This design was run with modified .lib files in place of the original ASAP7 PDK's. Gate delays, capacitances and power were changed (see the excerpt below), so these are not the results of the original ASAP7. The PDK's .lef, .gds and wire RC files are unchanged.

## src/rtl/seq_mul_div_pkg.sv

```systemverilog
// Shared encodings and helpers for the sequential multiply/divide unit.
package mul_div_pkg;

  localparam logic [1:0] OP_MULTU = 2'b00;
  localparam logic [1:0] OP_MULT  = 2'b01;
  localparam logic [1:0] OP_DIVU  = 2'b10;
  localparam logic [1:0] OP_DIV   = 2'b11;

  // State encoding kept as plain constants so legacy tools can trace it.
  typedef logic [1:0] state_t;
  localparam state_t ST_IDLE = 2'd0;
  localparam state_t ST_CALC = 2'd1;
  localparam state_t ST_FIX  = 2'd2;
  localparam state_t ST_DONE = 2'd3;

  function automatic int cnt_width(input int w);
    return $clog2(w);
  endfunction

endpackage

```

## src/rtl/seq_mul_div_if.sv

```systemverilog
// Request/result bundle between the pipeline and the multiply/divide unit.
interface seq_mul_div_if #(parameter int W = 32) ();

  logic         start;
  logic [1:0]   op;
  logic [W-1:0] S;
  logic [W-1:0] T;
  logic         busy;
  logic         ready;
  logic         done;
  logic [W-1:0] Y_hi;
  logic [W-1:0] Y_lo;
  logic         N;
  logic         Z;
  logic         V;

  modport master (
    output start, op, S, T,
    input  busy, ready, done, Y_hi, Y_lo, N, Z, V
  );

  modport slave (
    input  start, op, S, T,
    output busy, ready, done, Y_hi, Y_lo, N, Z, V
  );

endinterface

```

## src/rtl/seq_mul_div_cond_neg.sv

```systemverilog
// Combinational two's-complement negate, applied only when en is high.
module cond_neg #(parameter int N = 32) (
  input  logic [N-1:0] a,
  input  logic         en,
  output logic [N-1:0] y
);

  assign y = en ? (~a + N'(1)) : a;

endmodule

```

## src/rtl/seq_mul_div.sv

```systemverilog
// Iterative radix-2 multiply/divide: magnitudes are processed over W cycles,
// signs are reapplied in a single fix-up cycle before done.
module seq_mul_div #(parameter int W = 32) (
  input logic         clk,
  input logic         reset_n,
  seq_mul_div_if.slave bus
);

  import mul_div_pkg::*;

  localparam int CW = cnt_width(W);

  state_t         state;
  logic [CW-1:0]  cnt;
  logic [1:0]     op_r;
  logic [W-1:0]   b_mag;
  logic           res_neg;
  logic           div_neg;
  logic           ovf;
  logic [2*W-1:0] acc;

  logic [W-1:0]   y_hi, y_lo;
  logic           n_flag, z_flag, v_flag;

  logic           s_neg, t_neg;
  logic [W-1:0]   s_mag, t_mag;

  assign s_neg = bus.op[0] & bus.S[W-1];
  assign t_neg = bus.op[0] & bus.T[W-1];

  cond_neg #(.N(W)) u_neg_s (.a(bus.S), .en(s_neg), .y(s_mag));
  cond_neg #(.N(W)) u_neg_t (.a(bus.T), .en(t_neg), .y(t_mag));

  // Multiply step: conditional add into the upper half, then shift right.
  logic [W:0]     mul_sum;
  logic [2*W-1:0] mul_next;
  assign mul_sum  = {1'b0, acc[2*W-1:W]} + {1'b0, (acc[0] ? b_mag : '0)};
  assign mul_next = {mul_sum, acc[W-1:1]};

  // Divide step: shift in the next dividend bit and subtract if it fits.
  logic [W:0]     rem_sh, div_diff;
  logic [2*W-1:0] div_next;
  assign rem_sh   = acc[2*W-1:W-1];
  assign div_diff = rem_sh - {1'b0, b_mag};
  assign div_next = div_diff[W] ? {rem_sh[W-1:0], acc[W-2:0], 1'b0}
                                : {div_diff[W-1:0], acc[W-2:0], 1'b1};

  logic [2*W-1:0] prod_fix;
  logic [W-1:0]   quo_fix, rem_fix;

  cond_neg #(.N(2*W)) u_neg_p (.a(acc), .en(res_neg), .y(prod_fix));
  cond_neg #(.N(W))   u_neg_q (.a(acc[W-1:0]), .en(res_neg), .y(quo_fix));
  cond_neg #(.N(W))   u_neg_r (.a(acc[2*W-1:W]), .en(div_neg), .y(rem_fix));

  always_ff @(posedge clk) begin
    if (!reset_n) begin
      state   <= ST_IDLE;
      cnt     <= '0;
      op_r    <= '0;
      b_mag   <= '0;
      res_neg <= 1'b0;
      div_neg <= 1'b0;
      ovf     <= 1'b0;
      acc     <= '0;
      y_hi    <= '0;
      y_lo    <= '0;
      n_flag  <= 1'b0;
      z_flag  <= 1'b0;
      v_flag  <= 1'b0;
    end else begin
      case (state)
        ST_IDLE, ST_DONE: begin
          if (bus.start) begin
            op_r    <= bus.op;
            b_mag   <= t_mag;
            res_neg <= s_neg ^ t_neg;
            div_neg <= s_neg;
            ovf     <= (bus.op == OP_DIV) && (bus.S == {1'b1, {(W-1){1'b0}}})
                       && (bus.T == '1);
            cnt     <= '0;
            acc     <= {{W{1'b0}}, s_mag};
            if (bus.op[1] && (bus.T == '0)) begin
              y_hi   <= bus.S;
              y_lo   <= '1;
              n_flag <= 1'b1;
              z_flag <= 1'b0;
              v_flag <= 1'b1;
              state  <= ST_DONE;
            end else begin
              state  <= ST_CALC;
            end
          end else begin
            state <= ST_IDLE;
          end
        end
        ST_CALC: begin
          acc <= op_r[1] ? div_next : mul_next;
          cnt <= cnt + CW'(1);
          if (cnt == CW'(W-1)) state <= ST_FIX;
        end
        ST_FIX: begin
          if (op_r[1]) begin
            y_hi   <= rem_fix;
            y_lo   <= quo_fix;
            n_flag <= quo_fix[W-1];
            z_flag <= (quo_fix == '0);
            v_flag <= ovf;
          end else begin
            y_hi   <= prod_fix[2*W-1:W];
            y_lo   <= prod_fix[W-1:0];
            n_flag <= prod_fix[2*W-1];
            z_flag <= (prod_fix == '0);
            v_flag <= 1'b0;
          end
          state <= ST_DONE;
        end
        default: state <= ST_IDLE;
      endcase
    end
  end

  assign bus.busy  = (state == ST_CALC) || (state == ST_FIX);
  assign bus.ready = (state == ST_IDLE) || (state == ST_DONE);
  assign bus.done  = (state == ST_DONE);
  assign bus.Y_hi  = y_hi;
  assign bus.Y_lo  = y_lo;
  assign bus.N     = n_flag;
  assign bus.Z     = z_flag;
  assign bus.V     = v_flag;

endmodule

```

## src/flat_wrapper.sv

```systemverilog
// flat-port wrapper written by rule: the top's interface ports become plain ports
module seq_mul_div_flat import mul_div_pkg::*;
#(parameter int W = 32)
  (clk, reset_n, bus_start, bus_op, bus_S, bus_T, bus_busy, bus_ready, bus_done, bus_Y_hi, bus_Y_lo, bus_N, bus_Z, bus_V);
  seq_mul_div_if #(.W(W)) bus_i ();
  input logic clk;
  input logic reset_n;
  input wire logic [$bits(bus_i.start)-1:0] bus_start;
  input wire logic [$bits(bus_i.op)-1:0] bus_op;
  input wire logic [$bits(bus_i.S)-1:0] bus_S;
  input wire logic [$bits(bus_i.T)-1:0] bus_T;
  output wire logic [$bits(bus_i.busy)-1:0] bus_busy;
  output wire logic [$bits(bus_i.ready)-1:0] bus_ready;
  output wire logic [$bits(bus_i.done)-1:0] bus_done;
  output wire logic [$bits(bus_i.Y_hi)-1:0] bus_Y_hi;
  output wire logic [$bits(bus_i.Y_lo)-1:0] bus_Y_lo;
  output wire logic [$bits(bus_i.N)-1:0] bus_N;
  output wire logic [$bits(bus_i.Z)-1:0] bus_Z;
  output wire logic [$bits(bus_i.V)-1:0] bus_V;
  assign bus_i.start = bus_start;
  assign bus_i.op = bus_op;
  assign bus_i.S = bus_S;
  assign bus_i.T = bus_T;
  assign bus_busy = bus_i.busy;
  assign bus_ready = bus_i.ready;
  assign bus_done = bus_i.done;
  assign bus_Y_hi = bus_i.Y_hi;
  assign bus_Y_lo = bus_i.Y_lo;
  assign bus_N = bus_i.N;
  assign bus_Z = bus_i.Z;
  assign bus_V = bus_i.V;
  seq_mul_div #(.W(W)) u_core (.clk(clk), .reset_n(reset_n), .bus(bus_i));
endmodule
```

## config.mk

```make
export PLATFORM = asap7
export DESIGN_NAME = seq_mul_div_flat
export DESIGN_NICKNAME = d
export VERILOG_FILES = /design/src/rtl/seq_mul_div_pkg.sv /design/src/rtl/seq_mul_div_if.sv /design/src/rtl/seq_mul_div_cond_neg.sv /design/src/rtl/seq_mul_div.sv /design/src/flat_wrapper.sv
export SDC_FILE = /design/constraint.sdc
export NUM_CORES = 1
export LEC_CHECK = 0
export BUFFER_PORTS_ARGS = -buffer_cell BUFx2_ASAP7_75t_R
export CAP_MARGIN = 10
export CORE_UTILIZATION = 45
export CORNER = TC
export DETAILED_ROUTE_END_ITERATION = 16
export GPL_TIMING_DRIVEN = 0
export HOLD_SLACK_MARGIN = 3.0
export PLACE_DENSITY = 0.7
export SLEW_MARGIN = 30
export SYNTH_ARGS = -nofsm -noshare
export SYNTH_HDL_FRONTEND = slang
export SYNTH_SLANG_ARGS = --single-unit
export TC_NLDM_LIB_FILES = /design/modified/asap7sc7p5t_AO_RVT_TT_nldm_211120.lib /design/modified/asap7sc7p5t_INVBUF_RVT_TT_nldm_220122.lib /design/modified/asap7sc7p5t_OA_RVT_TT_nldm_211120.lib /design/modified/asap7sc7p5t_SIMPLE_RVT_TT_nldm_211120.lib /design/modified/asap7sc7p5t_SEQ_RVT_TT_nldm_220123.lib
```

## constraint.sdc

```tcl
# times in ps, capacitances in fF
create_clock -name clk -period 1475 [get_ports clk]
set_input_delay 221.25 -clock clk [delete_from_list [all_inputs] [get_ports clk]]
set_output_delay 221.25 -clock clk [all_outputs]
set_load 3 [all_outputs]
```

## asap7_excerpts/config.mk

```make
# From asap7/config.mk (excerpt)
# A value set with ?= is a default, which the design's own settings replace.
export DONT_USE_CELLS          = *x1p*_ASAP7* *xp*_ASAP7*
export DONT_USE_CELLS          += SDF* ICG*
export MIN_ROUTING_LAYER       ?= M2
export MIN_CLK_ROUTING_LAYER   ?= M4
export MAX_ROUTING_LAYER       ?= M7
```

## asap7_excerpts/tech.lef

```lef
# From asap7/lef/asap7_tech_1x_201209.lef (excerpt)
LAYER M1
  TYPE ROUTING ;
  DIRECTION VERTICAL ;
  PITCH 0.036 ;
  WIDTH 0.018 ;
END M1
LAYER M2
  TYPE ROUTING ;
  DIRECTION HORIZONTAL ;
  WIDTH 0.018 ;
  PITCH 0.045 0.036 ;
END M2
LAYER M3
  TYPE ROUTING ;
  DIRECTION VERTICAL ;
  PITCH 0.036 ;
  WIDTH 0.018 ;
END M3
LAYER M4
  TYPE ROUTING ;
  DIRECTION HORIZONTAL ;
  PITCH 0.048 ;
  WIDTH 0.024 ;
END M4
LAYER M5
  TYPE ROUTING ;
  DIRECTION VERTICAL ;
  PITCH 0.048 ;
  WIDTH 0.024 ;
END M5
LAYER M6
  TYPE ROUTING ;
  DIRECTION HORIZONTAL ;
  PITCH 0.064 ;
  WIDTH 0.032 ;
END M6
LAYER M7
  TYPE ROUTING ;
  DIRECTION VERTICAL ;
  PITCH 0.064 ;
  WIDTH 0.032 ;
  TYPE ROUTING ;
  DIRECTION VERTICAL ;
END M7
# From asap7/lef/asap7sc7p5t_28_R_1x_220121a.lef (excerpt)
SITE asap7sc7p5t
  CLASS CORE ;
  SIZE 0.054 BY 0.270 ;
END asap7sc7p5t
```

## asap7_excerpts/setRC.tcl

```tcl
# From asap7/setRC.tcl (excerpt)
# kohm/um and fF/um, for estimates until the routed wires are extracted.
set_layer_rc -layer M2 -resistance 4.62311E-02 -capacitance 1.84542E-01
set_layer_rc -layer M3 -resistance 3.63251E-02 -capacitance 1.53955E-01
set_layer_rc -layer M4 -resistance 2.03083E-02 -capacitance 1.89434E-01
set_layer_rc -layer M5 -resistance 1.93005E-02 -capacitance 1.71593E-01
set_layer_rc -layer M6 -resistance 1.18619E-02 -capacitance 1.76146E-01
set_layer_rc -layer M7 -resistance 1.25311E-02 -capacitance 1.47030E-01
set_wire_rc -signal -resistance 3.23151E-02 -capacitance 1.73323E-01
set_wire_rc -clock -resistance 5.13971E-02 -capacitance 1.44549E-01
```

## asap7_excerpts/modified/cells.lib

```liberty
/* modified .lib: these are not the original PDK's values */
/* Excerpt of the modified library that the flow read. It holds, for a selection of cell families,
   the type with the most instances after synthesis of run 1. Some cells of the worst setup path
   after layout of run 1 are included. Some of that path's arcs have their delay table, with only
   the index points near the path's slews and loads. Where several tables fit an arc's edges, the
   slowest sets its delay; tables that set no delay on this path are left out. The other tables are
   samples, cut to their first index points. All files have the units and conditions of the first.
   Other cells, attributes and tables are omitted. */
/* /design/modified/asap7sc7p5t_AO_RVT_TT_nldm_211120.lib (modified) */
library (asap7sc7p5t_AO_RVT_TT_nldm_211120) {
  delay_model : table_lookup;
  capacitive_load_unit (1,ff);
  leakage_power_unit : "1pW";
  time_unit : "1ps";
  voltage_unit : "1V";
  nom_voltage : 0.7;
  lu_table_template (delay_template_7x7_x1) {
    variable_1 : input_net_transition;
    variable_2 : total_output_net_capacitance;
  }
  cell (AO21x1_ASAP7_75t_R) {
    area : 0.08748;
    leakage_power () {
      value : 149.24;
    }
    pin (Y) {
      direction : output;
      function : "(A1 * A2) + (B)";
    }
    pin (A1) {
      direction : input;
      capacitance : 0.461501;
    }
    pin (A2) {
      direction : input;
      capacitance : 0.473117;
    }
    pin (B) {
      direction : input;
      capacitance : 0.473712;
    }
  }
  cell (AOI21x1_ASAP7_75t_R) {
    area : 0.11664;
    pin (Y) {
      direction : output;
      function : "(!A1 * !B) + (!A2 * !B)";
      timing () {
        related_pin : "A1";
        timing_sense : negative_unate;
        timing_type : combinational;
        cell_rise (delay_template_7x7_x1) {
          index_1 ("20, 40, 80");
          index_2 ("0.36, 0.72");
          values ( \
            "11.1253, 12.9225", \
            "13.7439, 15.9422", \
            "17.299, 20.1863" \
          );
        }
      }
    }
    pin (A1) {
      direction : input;
      capacitance : 0.923392;
    }
    pin (A2) {
      direction : input;
      capacitance : 0.79953;
    }
    pin (B) {
      direction : input;
      capacitance : 0.941527;
    }
  }
}
/* /design/modified/asap7sc7p5t_INVBUF_RVT_TT_nldm_220122.lib (modified) */
library (asap7sc7p5t_INVBUF_RVT_TT_nldm_211120) {
  lu_table_template (delay_template_7x7_x1) {
    variable_1 : input_net_transition;
    variable_2 : total_output_net_capacitance;
  }
  power_lut_template (power_template_7x7_x1) {
    variable_1 : input_transition_time;
    variable_2 : total_output_net_capacitance;
  }
  cell (BUFx2_ASAP7_75t_R) {
    area : 0.0729;
    leakage_power () {
      value : 165.075;
    }
    pin (Y) {
      direction : output;
      function : "A";
      timing () {
        related_pin : "A";
        timing_sense : positive_unate;
        timing_type : combinational;
        cell_fall (delay_template_7x7_x1) {
          index_1 ("5, 10, 20, 40, 80");
          index_2 ("2.88, 5.76, 11.52");
          values ( \
            "37.4408, 46.5981, 63.4381", \
            "40.411, 49.5693, 66.4102", \
            "46.6652, 55.707, 72.7254", \
            "58.1536, 67.3479, 84.2567", \
            "74.0278, 83.6954, 100.787" \
          );
        }
      }
      internal_power () {
        related_pin : "A";
        rise_power (power_template_7x7_x1) {
          index_1 ("5, 10");
          index_2 ("1.44, 2.88, 5.76");
          values ( \
            "0.128607, 0.134757, 0.140311", \
            "0.12591, 0.131549, 0.137838" \
          );
        }
      }
    }
    pin (A) {
      direction : input;
      capacitance : 0.464823;
    }
  }
  cell (BUFx3_ASAP7_75t_R) {
    area : 0.08748;
    pin (Y) {
      direction : output;
      function : "A";
      timing () {
        related_pin : "A";
        timing_sense : positive_unate;
        timing_type : combinational;
        cell_fall (delay_template_7x7_x1) {
          index_1 ("5, 10, 20");
          index_2 ("5.76, 11.52, 23.04");
          values ( \
            "39.3682, 50.9392, 73.0188", \
            "42.3231, 53.9334, 76.0269", \
            "48.6727, 59.9884, 82.0615" \
          );
        }
      }
    }
    pin (A) {
      direction : input;
      capacitance : 0.547743;
    }
  }
  cell (INVx1_ASAP7_75t_R) {
    area : 0.04374;
    leakage_power () {
      value : 67.018;
    }
    pin (Y) {
      direction : output;
      function : "!A";
      timing () {
        related_pin : "A";
        timing_sense : negative_unate;
        timing_type : combinational;
        cell_rise (delay_template_7x7_x1) {
          index_1 ("5, 10, 20");
          index_2 ("0.72, 1.44");
          values ( \
            "10.9824, 15.6476", \
            "13.832, 18.4693", \
            "18.4332, 24.2771" \
          );
        }
      }
    }
    pin (A) {
      direction : input;
      capacitance : 0.52074;
    }
  }
}
/* /design/modified/asap7sc7p5t_OA_RVT_TT_nldm_211120.lib (modified) */
library (asap7sc7p5t_OA_RVT_TT_nldm_211120) {
  lu_table_template (delay_template_7x7_x1) {
    variable_1 : input_net_transition;
    variable_2 : total_output_net_capacitance;
  }
  cell (OA211x2_ASAP7_75t_R) {
    area : 0.11664;
    leakage_power () {
      value : 101.405;
    }
    pin (Y) {
      direction : output;
      function : "(A1 * B * C) + (A2 * B * C)";
      timing () {
        related_pin : "A1";
        timing_sense : positive_unate;
        timing_type : combinational;
        cell_rise (delay_template_7x7_x1) {
          index_1 ("5, 10");
          index_2 ("1.44, 2.88, 5.76");
          values ( \
            "27.8726, 32.3084, 39.7144", \
            "29.3655, 33.8069, 41.2041" \
          );
        }
      }
    }
    pin (A1) {
      direction : input;
      capacitance : 0.42464;
    }
    pin (A2) {
      direction : input;
      capacitance : 0.44971;
    }
    pin (B) {
      direction : input;
      capacitance : 0.342616;
    }
    pin (C) {
      direction : input;
      capacitance : 0.351875;
    }
  }
}
/* /design/modified/asap7sc7p5t_SIMPLE_RVT_TT_nldm_211120.lib (modified) */
library (asap7sc7p5t_SIMPLE_RVT_TT_nldm_211120) {
  lu_table_template (delay_template_7x7_x1) {
    variable_1 : input_net_transition;
    variable_2 : total_output_net_capacitance;
  }
  power_lut_template (power_template_7x7_x1) {
    variable_1 : input_transition_time;
    variable_2 : total_output_net_capacitance;
  }
  cell (AND2x2_ASAP7_75t_R) {
    area : 0.08748;
    leakage_power () {
      value : 173.752;
    }
    pin (Y) {
      direction : output;
      function : "(A * B)";
      timing () {
        related_pin : "A";
        timing_sense : positive_unate;
        timing_type : combinational;
        cell_rise (delay_template_7x7_x1) {
          index_1 ("5, 10");
          index_2 ("1.44, 2.88, 5.76");
          values ( \
            "22.3686, 26.4934, 33.6598", \
            "23.763, 27.8753, 35.0692" \
          );
        }
      }
    }
    pin (A) {
      direction : input;
      capacitance : 0.526825;
    }
    pin (B) {
      direction : input;
      capacitance : 0.573691;
    }
  }
  cell (MAJx2_ASAP7_75t_R) {
    area : 0.13122;
    leakage_power () {
      value : 121.917;
    }
    pin (Y) {
      direction : output;
      function : "(A * B) + (A * C) + (B * C)";
      timing () {
        related_pin : "C";
        timing_sense : positive_unate;
        timing_type : combinational;
        when : "(!A * B)";
        cell_fall (delay_template_7x7_x1) {
          index_1 ("20, 40, 80, 160");
          index_2 ("1.44, 2.88, 5.76");
          values ( \
            "35.0828, 39.0306, 45.5276", \
            "40.8722, 44.8075, 51.3245", \
            "49.5516, 53.6692, 60.4539", \
            "61.5383, 66.071, 73.1254" \
          );
        }
      }
    }
    pin (A) {
      direction : input;
      capacitance : 0.555785;
    }
    pin (B) {
      direction : input;
      capacitance : 1.04877;
    }
    pin (C) {
      direction : input;
      capacitance : 0.891879;
    }
  }
  cell (NAND2x1_ASAP7_75t_R) {
    area : 0.08748;
    leakage_power () {
      value : 76.6378;
    }
    pin (Y) {
      direction : output;
      function : "(!A) + (!B)";
      timing () {
        related_pin : "A";
        timing_sense : negative_unate;
        timing_type : combinational;
        cell_rise (delay_template_7x7_x1) {
          index_1 ("5, 10, 20");
          index_2 ("0.72, 1.44");
          values ( \
            "14.2166, 18.2776", \
            "16.5667, 20.761", \
            "21.5785, 25.6937" \
          );
        }
      }
    }
    pin (A) {
      direction : input;
      capacitance : 0.970379;
    }
    pin (B) {
      direction : input;
      capacitance : 0.970524;
    }
  }
  cell (NOR2x1_ASAP7_75t_R) {
    area : 0.08748;
    leakage_power () {
      value : 78.7803;
    }
    pin (Y) {
      direction : output;
      function : "(!A * !B)";
      timing () {
        related_pin : "A";
        timing_sense : negative_unate;
        timing_type : combinational;
        cell_rise (delay_template_7x7_x1) {
          index_1 ("5, 10, 20");
          index_2 ("0.72, 1.44, 2.88");
          values ( \
            "9.21118, 11.9957, 17.4812", \
            "10.7035, 13.51, 19.024", \
            "13.0728, 16.1957, 21.7393" \
          );
        }
      }
    }
    pin (A) {
      direction : input;
      capacitance : 1.04141;
    }
    pin (B) {
      direction : input;
      capacitance : 1.05787;
    }
  }
  cell (OR3x1_ASAP7_75t_R) {
    area : 0.08748;
    leakage_power () {
      value : 98.7865;
    }
    pin (Y) {
      direction : output;
      function : "(A) + (B) + (C)";
    }
    pin (A) {
      direction : input;
      capacitance : 0.514613;
    }
    pin (B) {
      direction : input;
      capacitance : 0.481164;
    }
    pin (C) {
      direction : input;
      capacitance : 0.481413;
    }
  }
  cell (OR4x1_ASAP7_75t_R) {
    area : 0.10206;
    pin (Y) {
      direction : output;
      function : "(A) + (B) + (C) + (D)";
      timing () {
        related_pin : "C";
        timing_sense : positive_unate;
        timing_type : combinational;
        cell_fall (delay_template_7x7_x1) {
          index_1 ("10, 20, 40, 80, 160");
          index_2 ("1.44, 2.88, 5.76, 11.52");
          values ( \
            "71.9124, 83.4743, 102.785, 137.256", \
            "75.4768, 87.0074, 106.336, 140.819", \
            "82.2059, 93.7177, 113.008, 147.551", \
            "93.0289, 104.99, 124.737, 159.457", \
            "108.941, 121.435, 141.691, 176.948" \
          );
        }
      }
      timing () {
        related_pin : "D";
        timing_sense : positive_unate;
        timing_type : combinational;
        cell_fall (delay_template_7x7_x1) {
          index_1 ("40, 80");
          index_2 ("1.44, 2.88, 5.76, 11.52");
          values ( \
            "82.2997, 93.7863, 113.11, 147.592", \
            "91.0919, 103.034, 122.673, 157.464" \
          );
        }
      }
    }
    pin (A) {
      direction : input;
      capacitance : 0.518672;
    }
    pin (B) {
      direction : input;
      capacitance : 0.480114;
    }
    pin (C) {
      direction : input;
      capacitance : 0.476566;
    }
    pin (D) {
      direction : input;
      capacitance : 0.493492;
    }
  }
  cell (OR5x1_ASAP7_75t_R) {
    area : 0.11664;
    pin (Y) {
      direction : output;
      function : "(A) + (B) + (C) + (D) + (E)";
      timing () {
        related_pin : "E";
        timing_sense : positive_unate;
        timing_type : combinational;
        cell_fall (delay_template_7x7_x1) {
          index_1 ("40, 80");
          index_2 ("2.88, 5.76");
          values ( \
            "111.046, 131.797", \
            "119.853, 140.795" \
          );
        }
      }
    }
    pin (A) {
      direction : input;
      capacitance : 0.449495;
    }
    pin (B) {
      direction : input;
      capacitance : 0.40861;
    }
    pin (C) {
      direction : input;
      capacitance : 0.407165;
    }
    pin (D) {
      direction : input;
      capacitance : 0.407713;
    }
    pin (E) {
      direction : input;
      capacitance : 0.440171;
    }
  }
  cell (XNOR2x2_ASAP7_75t_R) {
    area : 0.16038;
    leakage_power () {
      value : 234.172;
    }
    pin (Y) {
      direction : output;
      function : "(A * B) + (!A * !B)";
      timing () {
        related_pin : "A";
        timing_sense : positive_unate;
        timing_type : combinational;
        when : "B";
        cell_rise (delay_template_7x7_x1) {
          index_1 ("5, 10");
          index_2 ("1.44, 2.88");
          values ( \
            "39.5491, 46.2235", \
            "41.6343, 48.3079" \
          );
        }
      }
      internal_power () {
        related_pin : "B";
        when : "!A";
        rise_power (power_template_7x7_x1) {
          index_1 ("5, 10");
          index_2 ("1.44, 2.88");
          values ( \
            "0.489691, 0.497529", \
            "0.485732, 0.493245" \
          );
        }
      }
    }
    pin (A) {
      direction : input;
      capacitance : 1.00183;
    }
    pin (B) {
      direction : input;
      capacitance : 0.968558;
    }
  }
}
/* /design/modified/asap7sc7p5t_SEQ_RVT_TT_nldm_220123.lib (modified) */
library (asap7sc7p5t_SEQ_RVT_TT_nldm_220123) {
  lu_table_template (delay_template_7x7) {
    variable_1 : input_net_transition;
    variable_2 : total_output_net_capacitance;
  }
  power_lut_template (passive_power_template_7x1) {
    variable_1 : input_transition_time;
  }
  cell (DFFHQNx1_ASAP7_75t_R) {
    area : 0.2916;
    leakage_power () {
      value : 227.44;
    }
    pin (QN) {
      direction : output;
      function : "IQN";
      timing () {
        related_pin : "CLK";
        timing_sense : non_unate;
        timing_type : rising_edge;
        cell_rise (delay_template_7x7) {
          index_1 ("5, 10");
          index_2 ("0.72, 1.44");
          values ( \
            "63.2956, 69.874", \
            "65.6253, 72.2111" \
          );
        }
      }
    }
    pin (CLK) {
      direction : input;
      capacitance : 0.488978;
      internal_power () {
        when : "(!D * !QN)";
        fall_power (passive_power_template_7x1) {
          index_1 ("5, 10");
          values ( \
            "0.395948, 0.393579" \
          );
        }
      }
    }
    pin (D) {
      direction : input;
      capacitance : 0.575587;
    }
    ff (IQN,IQNN) {
      clocked_on : "CLK";
      next_state : "!D";
    }
  }
}
```

Results with the modified .lib:
Word-level counts from Yosys, hierarchy flattened. Cells that the tools add are included. W data, S select, Z words.

Register bits after elaboration: 175. Input port bits: 69. Word-level logic and storage cells: 88.

Add/subtract/negate cells: 8. Eq/ne operators: 10. Multiplexer cells: 34. Bitwise operators: 8. Reductions and logical operators: 15.

Operators with widths (count): $mux W32 (11); $mux W64 (4); $add A32 B1 Y32 const B (4); $not A32 Y32 (4); $pmux W32 S2 (2); $pmux W64 S2 (1); $add A64 B1 Y64 const B (1); $eq A32 B32 Y1 const B (2); $logic_not A32 Y1 (2); $logic_not A64 Y1 (1); $not A64 Y64 (1); $add A32 B32 Y33 (1); $sub A33 B32 Y33 (1); $pmux W5 S2 (1); $mux W1 (7); $eq A2 B2 Y1 const B (3); $mux W2 (3); $pmux W1 S2 (3); $pmux W2 S3 (1); $add A5 B1 Y5 const B (1); $eq A5 B5 Y1 const B (1); $mux W5 (1); $ne A2 B1 Y1 const B (2); $reduce_and A2 Y1 (2); other kinds (10) (15).

Depth between registers and ports, before layout. Gate-level depths: netlist of run 1.

Depth in word-level cells: 6. Gate-level depth with buffers: 19.

Cells and area by module. From an unflattened synthesis of run 1, not the netlist that was laid out.

Cells, all modules: 2902. Area total of the unflattened synthesis: 333.095 um^2.

By module, submodules not included: seq_mul_div (instances 1, cells each 2227, area an instance 252.161 um^2, seq. area each 50.738 um^2); cond_neg at u_core.u_neg_q ... (instances 4, cells each 108, area an instance 13.209 um^2, seq. area each 0.000 um^2); cond_neg at u_core.u_neg_p (instances 1, cells each 243, area an instance 28.096 um^2, seq. area each 0.000 um^2).

Worst setup path before layout of run 1. No wires, ideal clock.

Kind: input port to flip-flop. From: in bus_T[4]. To: reg u_core.y_hi[28] (netlist: u_core.bus.Y_hi[28]). Setup time: 27.6 ps. Data arrival time: 1151.0 ps. Data required time: 1447.4 ps. Path slack: 296.4 ps. Cell stages on the path: 14. Buffers on the path: 3. Cells stage by stage: OR5x1 > OR4x1 > OR4x1 > OR5x1 > OR4x1 > OR4x1 > OR2x2 > OR4x1 > MAJx2 > BUFx3 > BUFx3 > NAND2x1 > OA211x2 > BUFx2.

Longest elaborated chain between the ends: 4.

RTL lines: start: declaration (RTL line flat_wrapper.sv:11) `input wire logic [$bits(bus_i.T)-1:0] bus_T;`; $logic_not A32 Y1 (RTL line seq_mul_div.sv:82) `if (bus.op[1] && (bus.T == '0)) begin`; $logic_and A1 B1 Y1 (RTL line seq_mul_div.sv:82); $ne A2 B1 Y1 (no source line); $reduce_and A3 Y1 (no source line); end signal: assignment (RTL line seq_mul_div.sv:83) `y_hi <= bus.S;`; end signal: assignment (RTL line seq_mul_div.sv:103) `y_hi <= rem_fix;`; end signal: assignment (RTL line seq_mul_div.sv:109) `y_hi <= prod_fix[2*W-1:W];`; end: declaration (RTL line seq_mul_div.sv:22) `logic [W-1:0] y_hi, y_lo;`.

No other way between the ends. A chain may end at the register's enable or synchronous reset.

Final worst setup path of run 1.
From: in bus_T[3]. To: reg u_core.y_hi[8] (netlist: u_core.bus.Y_hi[8]).

Same word-level chain as after synthesis.

Cells and area after synthesis of run 1, for the excerpt's cell types.
Instances and area: BUFx2 (count 297, area of all instances 21.651 um^2); AO21x1 (count 240, area of all instances 20.995 um^2); XNOR2x2 (count 227, area of all instances 36.406 um^2); AND2x2 (count 203, area of all instances 17.758 um^2); DFFHQNx1 (count 174, area of all instances 50.738 um^2); INVx1 (count 170, area of all instances 7.436 um^2); NAND2x1 (count 161, area of all instances 14.084 um^2); OA211x2 (count 136, area of all instances 15.863 um^2); NOR2x1 (count 58, area of all instances 5.074 um^2); OR3x1 (count 52, area of all instances 4.549 um^2); MAJx2 (count 46, area of all instances 6.036 um^2); AOI21x1 (count 26, area of all instances 3.033 um^2); OR4x1 (count 18, area of all instances 1.837 um^2); OR5x1 (count 4, area of all instances 0.467 um^2); BUFx3 (count 4, area of all instances 0.350 um^2); types not in the excerpt (24) (count 543, area of all instances 67.535 um^2); all cells (count 2359, area of all instances 273.812 um^2).

Worst setup path after layout of run 1, arc by arc. Extracted parasitics: loads include the wires, and delays are computed at the effective capacitance, not at the whole load.

Kind: input port to flip-flop. Input arrival: 221.2 ps.

Arcs: BUFx2 (arc A to Y, edge in and out fall to fall, input wire delay 0.1 ps, slew at the input 0.2 ps, load capacitance 3.56 fF, arc delay 36.6 ps, output arrival 257.9 ps); OR5x1 (arc D to Y, edge in and out fall to fall, input wire delay 0.2 ps, slew at the input 29.6 ps, load capacitance 3.00 fF, arc delay 108.0 ps, output arrival 366.1 ps); OR4x1 (arc D to Y, edge in and out fall to fall, input wire delay 0.3 ps, slew at the input 57.9 ps, load capacitance 3.58 fF, arc delay 102.5 ps, output arrival 468.9 ps); OR4x1 (arc C to Y, edge in and out fall to fall, input wire delay 0.5 ps, slew at the input 61.2 ps, load capacitance 3.21 fF, arc delay 101.8 ps, output arrival 571.2 ps); OR5x1 (arc E to Y, edge in and out fall to fall, input wire delay 0.4 ps, slew at the input 56.8 ps, load capacitance 3.36 fF, arc delay 118.0 ps, output arrival 689.6 ps); OR4x1 (arc C to Y, edge in and out fall to fall, input wire delay 0.4 ps, slew at the input 62.9 ps, load capacitance 2.81 fF, arc delay 99.4 ps, output arrival 789.4 ps); OR4x1 (arc D to Y, edge in and out fall to fall, input wire delay 0.3 ps, slew at the input 51.7 ps, load capacitance 1.57 fF, arc delay 85.9 ps, output arrival 875.6 ps); OR2x2 (arc B to Y, edge in and out fall to fall, input wire delay 0.1 ps, slew at the input 35.9 ps, load capacitance 2.65 fF, arc delay 61.1 ps, output arrival 936.7 ps); OR4x1 (arc C to Y, edge in and out fall to fall, input wire delay 0.1 ps, slew at the input 27.7 ps, load capacitance 4.94 fF, arc delay 102.4 ps, output arrival 1039.2 ps); MAJx2 (arc C to Y, edge in and out fall to fall, input wire delay 2.1 ps, slew at the input 79.0 ps, load capacitance 1.08 fF, arc delay 48.3 ps, output arrival 1089.6 ps); BUFx3 (arc A to Y, edge in and out fall to fall, input wire delay 0.1 ps, slew at the input 15.5 ps, load capacitance 9.47 fF, arc delay 51.2 ps, output arrival 1141.0 ps); BUFx2 (arc A to Y, edge in and out fall to fall, input wire delay 4.7 ps, slew at the input 50.5 ps, load capacitance 9.98 fF, arc delay 82.5 ps, output arrival 1228.2 ps); OR3x1 (arc A to Y, edge in and out fall to fall, input wire delay 4.2 ps, slew at the input 72.8 ps, load capacitance 0.98 fF, arc delay 75.6 ps, output arrival 1308.0 ps); AOI21x1 (arc A1 to Y, edge in and out fall to rise, input wire delay 0.0 ps, slew at the input 26.4 ps, load capacitance 0.65 fF, arc delay 13.5 ps, output arrival 1321.5 ps).

Data arrival time: 1321.6 ps. Data required time: 1606.2 ps. Path slack: 284.7 ps.

Results with the modified .lib:
==> results of run 1 <==
final timing paths:
path	cells past startpoint	startpoint	to	slack [ps]
worst max-delay path	14	bus_T[3]	u_core.bus.Y_hi[8]	285
worst min-delay path	1	u_core.bus.Y_lo[5]	u_core.bus.Y_lo[5]	76
worst max register to register	19	u_core.acc[0]	u_core.acc[57]	314
worst min register to register	1	u_core.bus.Y_lo[5]	u_core.bus.Y_lo[5]	76
worst register-to-register path, stage delays in order (launching register included):
cell                  delay, ps
DFFHQNx1_ASAP7_75t_R         96
BUFx2_ASAP7_75t_R            95
BUFx2_ASAP7_75t_R            97
BUFx2_ASAP7_75t_R           101
BUFx2_ASAP7_75t_R           101
BUFx2_ASAP7_75t_R           110
OR2x2_ASAP7_75t_R            83
FAx1_ASAP7_75t_R             36
INVx1_ASAP7_75t_R            42
OR3x1_ASAP7_75t_R            71
AO31x2_ASAP7_75t_R           30
AO221x1_ASAP7_75t_R          37
AO211x2_ASAP7_75t_R          27
AND3x1_ASAP7_75t_R           26
OAI22x1_ASAP7_75t_R          30
AND3x1_ASAP7_75t_R           41
OR3x1_ASAP7_75t_R            34
AO21x1_ASAP7_75t_R           19
AO32x1_ASAP7_75t_R           24
BUFx2_ASAP7_75t_R            34
through the flow:
| step | util (%) | power (uW) |
|---|---|---|
| 2_1_floorplan | - | 637 |
| 4_1_cts | 49.0 | 864 |
| 5_1_grt | 49.0 | 898 |
| 3_5_place_dp | 47.8 | 735 |
| 6_report | 49.0 | 873 |
| 3_3_place_gp | 47.8 | 730 |
state kept, by name, summed over array words and instances (netlist names), 2 cells and up:
name / cells
u_core.bus.Y_lo: 32
u_core.b_mag: 32
u_core.acc: 64
u_core.bus.Y_hi: 32
u_core.state: 2
u_core.cnt: 5
cell usage in the layout (no fill, tap or decap), types with 36 or more instances in the layout:
master and count:
AND2x2_ASAP7_75t_R 203, AND3x1_ASAP7_75t_R 69, AND4x1_ASAP7_75t_R 49, AO21x1_ASAP7_75t_R 240
AO32x1_ASAP7_75t_R 36, BUFx2_ASAP7_75t_R 434, DFFHQNx1_ASAP7_75t_R 174, INVx1_ASAP7_75t_R 170
MAJx2_ASAP7_75t_R 46, NAND2x1_ASAP7_75t_R 161, NOR2x1_ASAP7_75t_R 58, OA211x2_ASAP7_75t_R 136
OA21x2_ASAP7_75t_R 106, OAI21x1_ASAP7_75t_R 41, OR3x1_ASAP7_75t_R 52, XNOR2x2_ASAP7_75t_R 227
XOR2x2_ASAP7_75t_R 67
metal layers:
metal	global-route usage, %	up-vias	wire length, um
M5	3.10	14	270
M3	28.4	1941	4010
M7	0	-	0
M2	30.8	12500	2870
M6	0	0	17
M1	-	8389	-
M4	5.43	203	1200
cells by family after synthesis:
group / synth area share [%]
and+or+nand+nor: 22.6
buffers and inverters: 10.8
DFF: 18.5
adders and majority gates: 2.35
AOI/OAI and AO/OA: 28.5
xor gates and xnor gates: 17.2
cell type report:
class | instances | area [um^2]
Fill cell | 3116 | 308
Multi-Input combinational cell | 1712 | 193
Sequential cell | 174 | 50.7
Buffer | 303 | 22.2
Timing Repair Buffer | 137 | 9.99
Inverter | 170 | 7.44
Clock buffer | 19 | 5.51
Tap cell | 182 | 5.31
Clock inverter | 13 | 1.90
report_power, final:
part	internal [uW]	leakage (uW)	switching [uW]
clock	65.1	0.0131	66.8
sequential	128	0.0385	20.6
combinational	285	0.248	308
==> out/qor.log, run 1 <==
INFO  run_status     run_status=completed
INFO  clock_network  cts_repair_resized_insts=0
INFO  critical_path  cp_cell_sequence=BUFx2 -> OR5x1 -> OR4x1 -> OR4x1 -> OR5x1 -> OR4x1 -> OR4x1 -> OR2x2 -> OR4x1 -> MAJx2 -> BUFx3 -> BUFx2 -> OR3x1 -> AOI21x1
INFO  clock_network  cts-root-to-sink-buffers=2
INFO  yosys          synthCells=2359
INFO  timing         finalHoldWorstSlack=76.3ps
INFO  clock_network  tritoncts.num_buffers=17
INFO  clock_network  postCtsSetupRepairBufs=0
INFO  floorplanning  design.portCount=139
INFO  clock_network  numClockSinks=174
INFO  route          vias_per_cell=8.49
INFO  yosys          yosys.area.top_type=DFFHQNx1_ASAP7_75t_R
INFO  yosys          ys_async_sr_fraction=0%
INFO  timing         grt_setup_unrepaired=no
INFO  critical_path  crit_path_end_kind=flop
INFO  yosys          synthDominantCellAreaShare=18.5%
INFO  yosys          post_synth_num_cell_types=39
INFO  yosys          syn_area_per_cell=0.116um^2
INFO  floorplanning  dieArea=711um^2
INFO  critical_path  worstSetupPathType=input pin to flop
INFO  place          place.detailed.hpwl=6780um
INFO  timing         post-route-period-util=80.7%
INFO  yosys          fraction_of_the_yosys_area_taken_by_sequential_cells=18.5%
INFO  yosys          yosys.cell_count.top_type=BUFx2_ASAP7_75t_R
INFO  yosys          synth_area_leaders=DFFHQNx1_ASAP7_75t_R (19%), XNOR2x2_ASAP7_75t_R (13%), BUFx2_ASAP7_75t_R (7.9%), AO21x1_ASAP7_75t_R (7.7%), AND2x2_ASAP7_75t_R (6.5%)
INFO  timing         finalSetupViolCount=0
INFO  worst_hold_path type_of_the_worst_min_delay_path=flop to flop
INFO  floorplanning  design.core.area=605um^2
INFO  timing         report.final.hold_viol_count=0
INFO  timing         fin_tns_setup=0ps
INFO  timing         timing.max_slew.rel_slack=53.6%
INFO  timing         final-max-slew-violation-count=0
INFO  route          post_drt_wl_per_cell=3.09um
INFO  route          detailroute.via_count=23000
INFO  floorplanning  start_util=45.3%
INFO  critical_path  path_max_fanout=10
INFO  clock_network  cts-hold-fix-buffers=0
INFO  pwr            total_power_density_per_cell_area=2950mW/mm^2
INFO  place          port_buffers=137
INFO  clock_network  cts_htree_levels=4
INFO  yosys          synth.cells.most_frequent=BUFx2_ASAP7_75t_R (297), AO21x1_ASAP7_75t_R (240), XNOR2x2_ASAP7_75t_R (227)
INFO  route          routed_wirelength=8370um
INFO  critical_path  critical-path-max-stage-delay=118ps
INFO  timing         post-route-min-period=1190ps
INFO  floorplanning  chipHeight=26.7um
INFO  global_routing number_of_global_route_vias_before_repair=20100
INFO  finish         layout-drive-gt1-share=52.3%
INFO  place          place.gp.congestion=0.636
INFO  route          detail_route.first_pass.iterations=5
INFO  yosys          synth_fp_nets=2430
INFO  finish         antenna_cells=0
INFO  finish         finish.cell_count_without_fillers=2710
INFO  timing         worst_case_clock_skew=30.5ps
INFO  global_routing grt_start_max_net_pins=17
INFO  flow_run       max_cap_viol_count=0
INFO  finish         design_area=297um^2
INFO  place          dpl_cell_area=289um^2
INFO  global_routing global_route.usage.total=13.9%
INFO  yosys          number_of_warning_messages_in_the_yosys_log=1
INFO  global_routing gr-total-overflow=0
INFO  critical_path  critical_path.top_delay_family=simple AND/OR/NAND/NOR gates
INFO  floorplanning  die_w=26.7um
INFO  clock_network  cts_tree=done
INFO  critical_path  worst_setup_path_start_kind=input pin
INFO  clock_network  worst_setup_hold_path_clk_slew=29ps
INFO  finish         area_delta_synth_final=8.29%
INFO  route          detail_route.drc_violations=0
INFO  route          drtAntennaViolNets=0
INFO  yosys          synth_area=274um^2
INFO  clock_network  cts-root-buf=BUFx8_ASAP7_75t_R
INFO  yosys          postSynthRegisterBits=174
INFO  yosys          synth-main-ff-cell=DFFHQNx1_ASAP7_75t_R
INFO  critical_path  cp.required=1606ps
INFO  critical_path  worstPathBufferInverterCount=3
INFO  route          first_iter_violations=565
INFO  critical_path  cp_data_arrival_time=1322ps
INFO  global_routing first_pass_grt_wire_length=11900um
INFO  critical_path  crit_path_frequent_cell=OR4x1_ASAP7_75t_R
INFO  timing         worst_slack=285ps
INFO  pwr            power.ir.vdd_worst=966uV
INFO  critical_path  worst_path_max_delay_cell=OR5x1_ASAP7_75t_R
INFO  place          placed_cells_incl_taps=2678
INFO  floorplanning  fp-row-count=91
INFO  pwr            static-leakage-power=0.299uW
INFO  finish         nNetsFinal=2586
INFO  clock_network  worst_skew_pair.late_latency=166ps
INFO  place          worst_setup_slack_after_placement=135ps
INFO  timing         worst_slew_pin_slew=149ps
INFO  timing         highest_clock_rate=840MHz
(Power assumes the default switching activity.)
==> inputs of run 2 (changes only) <==
- clock period: 1475 -> 1149 ps (I/O delays scaled with it)
Results with the modified .lib:
==> out/qor.log, run 2 (synthesis results as in run 1) <==
INFO  floorplanning  die_w=26.7um [unchanged]
INFO  pwr            static-leakage-power=0.299uW [about the same]
INFO  timing         fin_tns_setup=0ps [unchanged]
INFO  worst_hold_path min_path_cells=1 [unchanged]
INFO  flow_run       max_cap_viol_count=0 [unchanged]
INFO  pwr            internal_power=613uW [was 478 uW]
INFO  critical_path  crit_path_end_kind=flop [unchanged]
INFO  global_routing number_of_global_route_vias_before_repair=20100 [unchanged]
INFO  pwr            power_share_of_the_combinational_group=67.9% [about the same]
INFO  route          drtAntennaViolNets=0 [unchanged]
INFO  finish         antenna_cells=0 [unchanged]
INFO  timing         final-max-slew-violation-count=0 [unchanged]
INFO  route          routed_wirelength=8390um [was 8370 um]
INFO  clock_network  cts_htree_levels=4 [unchanged]
INFO  critical_path  worst-r2r-cell-count=19 [unchanged]
INFO  finish         layout-drive-gt1-share=52.3% [unchanged]
INFO  critical_path  crit-reg2reg-capture=u_core.acc[57] [unchanged]
INFO  timing         highest_clock_rate=876MHz
INFO  critical_path  path_max_fanout=10 [unchanged]
INFO  finish         finish.cell_count_without_fillers=2710 [unchanged]
INFO  global_routing grt_start_max_net_pins=17 [unchanged]
INFO  floorplanning  fp-row-count=91 [unchanged]
INFO  finish         largest_reg_flops=64 [unchanged]
INFO  clock_network  numClockSinks=174 [unchanged]
INFO  critical_path  r2r-start=u_core.acc[0] [unchanged]
INFO  floorplanning  design.portCount=139 [unchanged]
INFO  route          vias_per_cell=8.53 [was 8.49]
INFO  finish         most_frequent_standard_cell_in_the_layout_excluding_fill_and_tap_cells=BUFx2_ASAP7_75t_R [unchanged]
INFO  clock_network  worst_skew_pair.late_latency=164ps [was 166 ps]
INFO  floorplanning  dieArea=711um^2 [unchanged]
INFO  route          first_iter_violations=589 [was 565]
INFO  floorplanning  design.core.area=605um^2 [unchanged]
INFO  place          place.gp.congestion=0.636 [unchanged]
INFO  timing         post-route-period-util=99.3%
INFO  floorplanning  start_util=45.3% [unchanged]
INFO  timing         worst_case_clock_skew=26.9ps [was 30.5 ps]
INFO  timing         report.final.hold_viol_count=0 [unchanged]
INFO  run_status     run_status=completed [unchanged]
INFO  clock_network  cts-root-buf=BUFx8_ASAP7_75t_R [unchanged]
INFO  global_routing first_pass_grt_wire_length=11900um [unchanged]
INFO  timing         worst_slack=7.70ps [was 285 ps]
INFO  pwr            power.ir.vdd_worst=1240uV [was 966 uV]
INFO  critical_path  cp_data_arrival_time=1270ps [was 1322 ps]
INFO  timing         post-route-min-period=1141ps
INFO  pwr            total_power_density_per_cell_area=3780mW/mm^2 [was 2950 mW/mm^2]
INFO  route          detail_route.first_pass.iterations=4 [was 5]
INFO  critical_path  cp_cell_sequence=BUFx2 -> OR5x1 -> OR4x1 -> OR4x1 -> OR5x1 -> OR4x1 -> OR4x1 -> OR2x2 -> OR4x1 -> MAJx2 -> BUFx3 -> BUFx2 -> OR3x1 -> AOI21x1 [unchanged]
INFO  worst_hold_path hold_path_startpoint=u_core.bus.Y_lo[5] [unchanged]
INFO  place          port_buffers=137 [unchanged]
INFO  global_routing global_route.usage.total=13.9% [unchanged]
INFO  finish         nNetsFinal=2586 [unchanged]
INFO  route          detail_route.drc_violations=0 [unchanged]
INFO  floorplanning  chipHeight=26.7um [unchanged]
INFO  route          post_drt_wl_per_cell=3.09um [about the same]
INFO  pwr            netSwitchingPower=508uW [was 395 uW]
INFO  pwr            p_sw_share=45.3% [was 45.2%]
INFO  worst_hold_path hold-path-endpoint=u_core.bus.Y_lo[5] [unchanged]
INFO  place          placed_cells_incl_taps=2678 [unchanged]
INFO  critical_path  cp.required=1278ps [was 1606 ps]
INFO  timing         timing.max_slew.rel_slack=53.6% [about the same]
INFO  finish         area_delta_synth_final=8.31% [was 8.29%]
INFO  finish         mostFrequentLayoutCells=BUFx2_ASAP7_75t_R (431), AO21x1_ASAP7_75t_R (240), XNOR2x2_ASAP7_75t_R (227), AND2x2_ASAP7_75t_R (203), DFFHQNx1_ASAP7_75t_R (174) [was BUFx2_ASAP7_75t_R (434), AO21x1_ASAP7_75t_R (240), XNOR2x2_ASAP7_75t_R (227), AND2x2_ASAP7_75t_R (203), DFFHQNx1_ASAP7_75t_R (174)]
INFO  clock_network  cts_tree=done [unchanged]
INFO  place          place.detailed.hpwl=6780um [unchanged]
INFO  timing         worst_slew_pin_slew=148ps [was 149 ps]
INFO  timing         finalHoldWorstSlack=76.3ps [about the same]
INFO  clock_network  worst_setup_hold_path_clk_slew=29ps [about the same]
INFO  critical_path  crit_path_frequent_cell=OR4x1_ASAP7_75t_R [unchanged]
INFO  finish         num-fill-cells=3117 [was 3116]
INFO  finish         design_area=297um^2 [about the same]
INFO  critical_path  critical-path-max-stage-delay=118ps [about the same]
INFO  critical_path  r2r_slack=38ps [was 314 ps]
INFO  route          detailroute.via_count=23100 [was 23000]
INFO  finish         largest_register=u_core.acc [unchanged]
INFO  timing         finalSetupViolCount=0 [unchanged]
INFO  place          dpl_cell_area=289um^2 [unchanged]
INFO  worst_hold_path type_of_the_worst_min_delay_path=flop to flop [unchanged]
INFO  global_routing gr-total-overflow=0 [unchanged]
INFO  critical_path  worstSetupPathType=input pin to flop [unchanged]
INFO  critical_path  worst_setup_path_start_kind=input pin [unchanged]
INFO  critical_path  worst_path_max_delay_cell=OR5x1_ASAP7_75t_R [unchanged]
INFO  place          worst_setup_slack_after_placement=-142ps [was 135 ps]
INFO  pwr            power.share.sequential=17.0% [about the same]
INFO  clock_network  tritoncts.num_buffers=17 [unchanged]
INFO  clock_network  postCtsSetupRepairBufs=0 [unchanged]
INFO  pwr            p_clk_share=15.1% [about the same]
INFO  clock_network  cts-root-to-sink-buffers=2 [unchanged]
INFO  timing         grt_setup_unrepaired=yes [was no]
[run 2: cell types whose count changed in the layout (fill, tap and decap cells not counted)]
cell | previous run | this run
BUFx2_ASAP7_75t_R | 434 | 431
BUFx3_ASAP7_75t_R | 4 | 7
[run 2: how the worst max path moves through the flow]
stage                         from                   to  slack [ps]  cells past startpoint
after floorplan           bus_T[4]  u_core.bus.Y_hi[28]          19                     14
after CTS                 bus_T[3]  u_core.bus.Y_lo[28]           8                     14
after detailed placement  bus_T[3]   u_core.bus.Y_lo[7]        -142                     15
after global routing      bus_T[3]  u_core.bus.Y_lo[11]          -1                     15
after global placement    bus_T[3]   u_core.bus.Y_lo[8]        -135                     15
final                     bus_T[3]   u_core.bus.Y_hi[8]           8                     14
[run 2: power by group through the flow]
stage | clock, uW | combinational [uW] | sequential [uW]
5_1_grt | 176 | 783 | 193
3_3_place_gp | 0 | 741 | 196
2_1_floorplan | 0 | 626 | 191
3_5_place_dp | 0 | 747 | 196
4_1_cts | 169 | 749 | 190
6_report | 169 | 762 | 191
[run 2: area by class of cell]
class / instances / area (um^2) / area share, %
multi-input combinational: 1712 / 193 / 65.2
sequential: 174 / 50.7 / 17.1
buffer: 303 / 22.3 / 7.51
timing repair buffer: 137 / 9.99 / 3.37
inverter: 170 / 7.44 / 2.51
clock buffer: 19 / 5.51 / 1.86
tap: 182 / 5.31 / 1.79
clock inverter: 13 / 1.90 / 0.639
[run 2: per-stage QoR]
stage               utilization [%]  total power [uW]
finish                         49.0              1120
global route                   49.0              1150
CTS                            49.0              1110
detailed placement             47.8               943
global placement               47.8               937
floorplan                         -               817
[run 2: what timing repair did]
item,CTS,global route
hold buffers,0,0
endpoints found under the setup margin,0,13
resized for setup,0,3
[run 2: per-layer routing]
layer  up-vias  share of wire [%]  track usage, %  wire length, um
M4         218                 14            5.43             1210
M5           6                3.0            3.10              252
M1        8389                  -               -                -
M6           2              0.024               0                2
M3        1934                 48            28.4             4030
M2       12600                 34            30.8             2890
M7           -              0.072               0                6
[run 2: worst max-delay path: cells and delay by family]
family / cells / cell delay (ps)
AOI/OAI and AO/OA: 1 / 13
and+or+nand+nor: 9 / 855
adders and majority gates: 1 / 48
buffers and inverters: 3 / 170
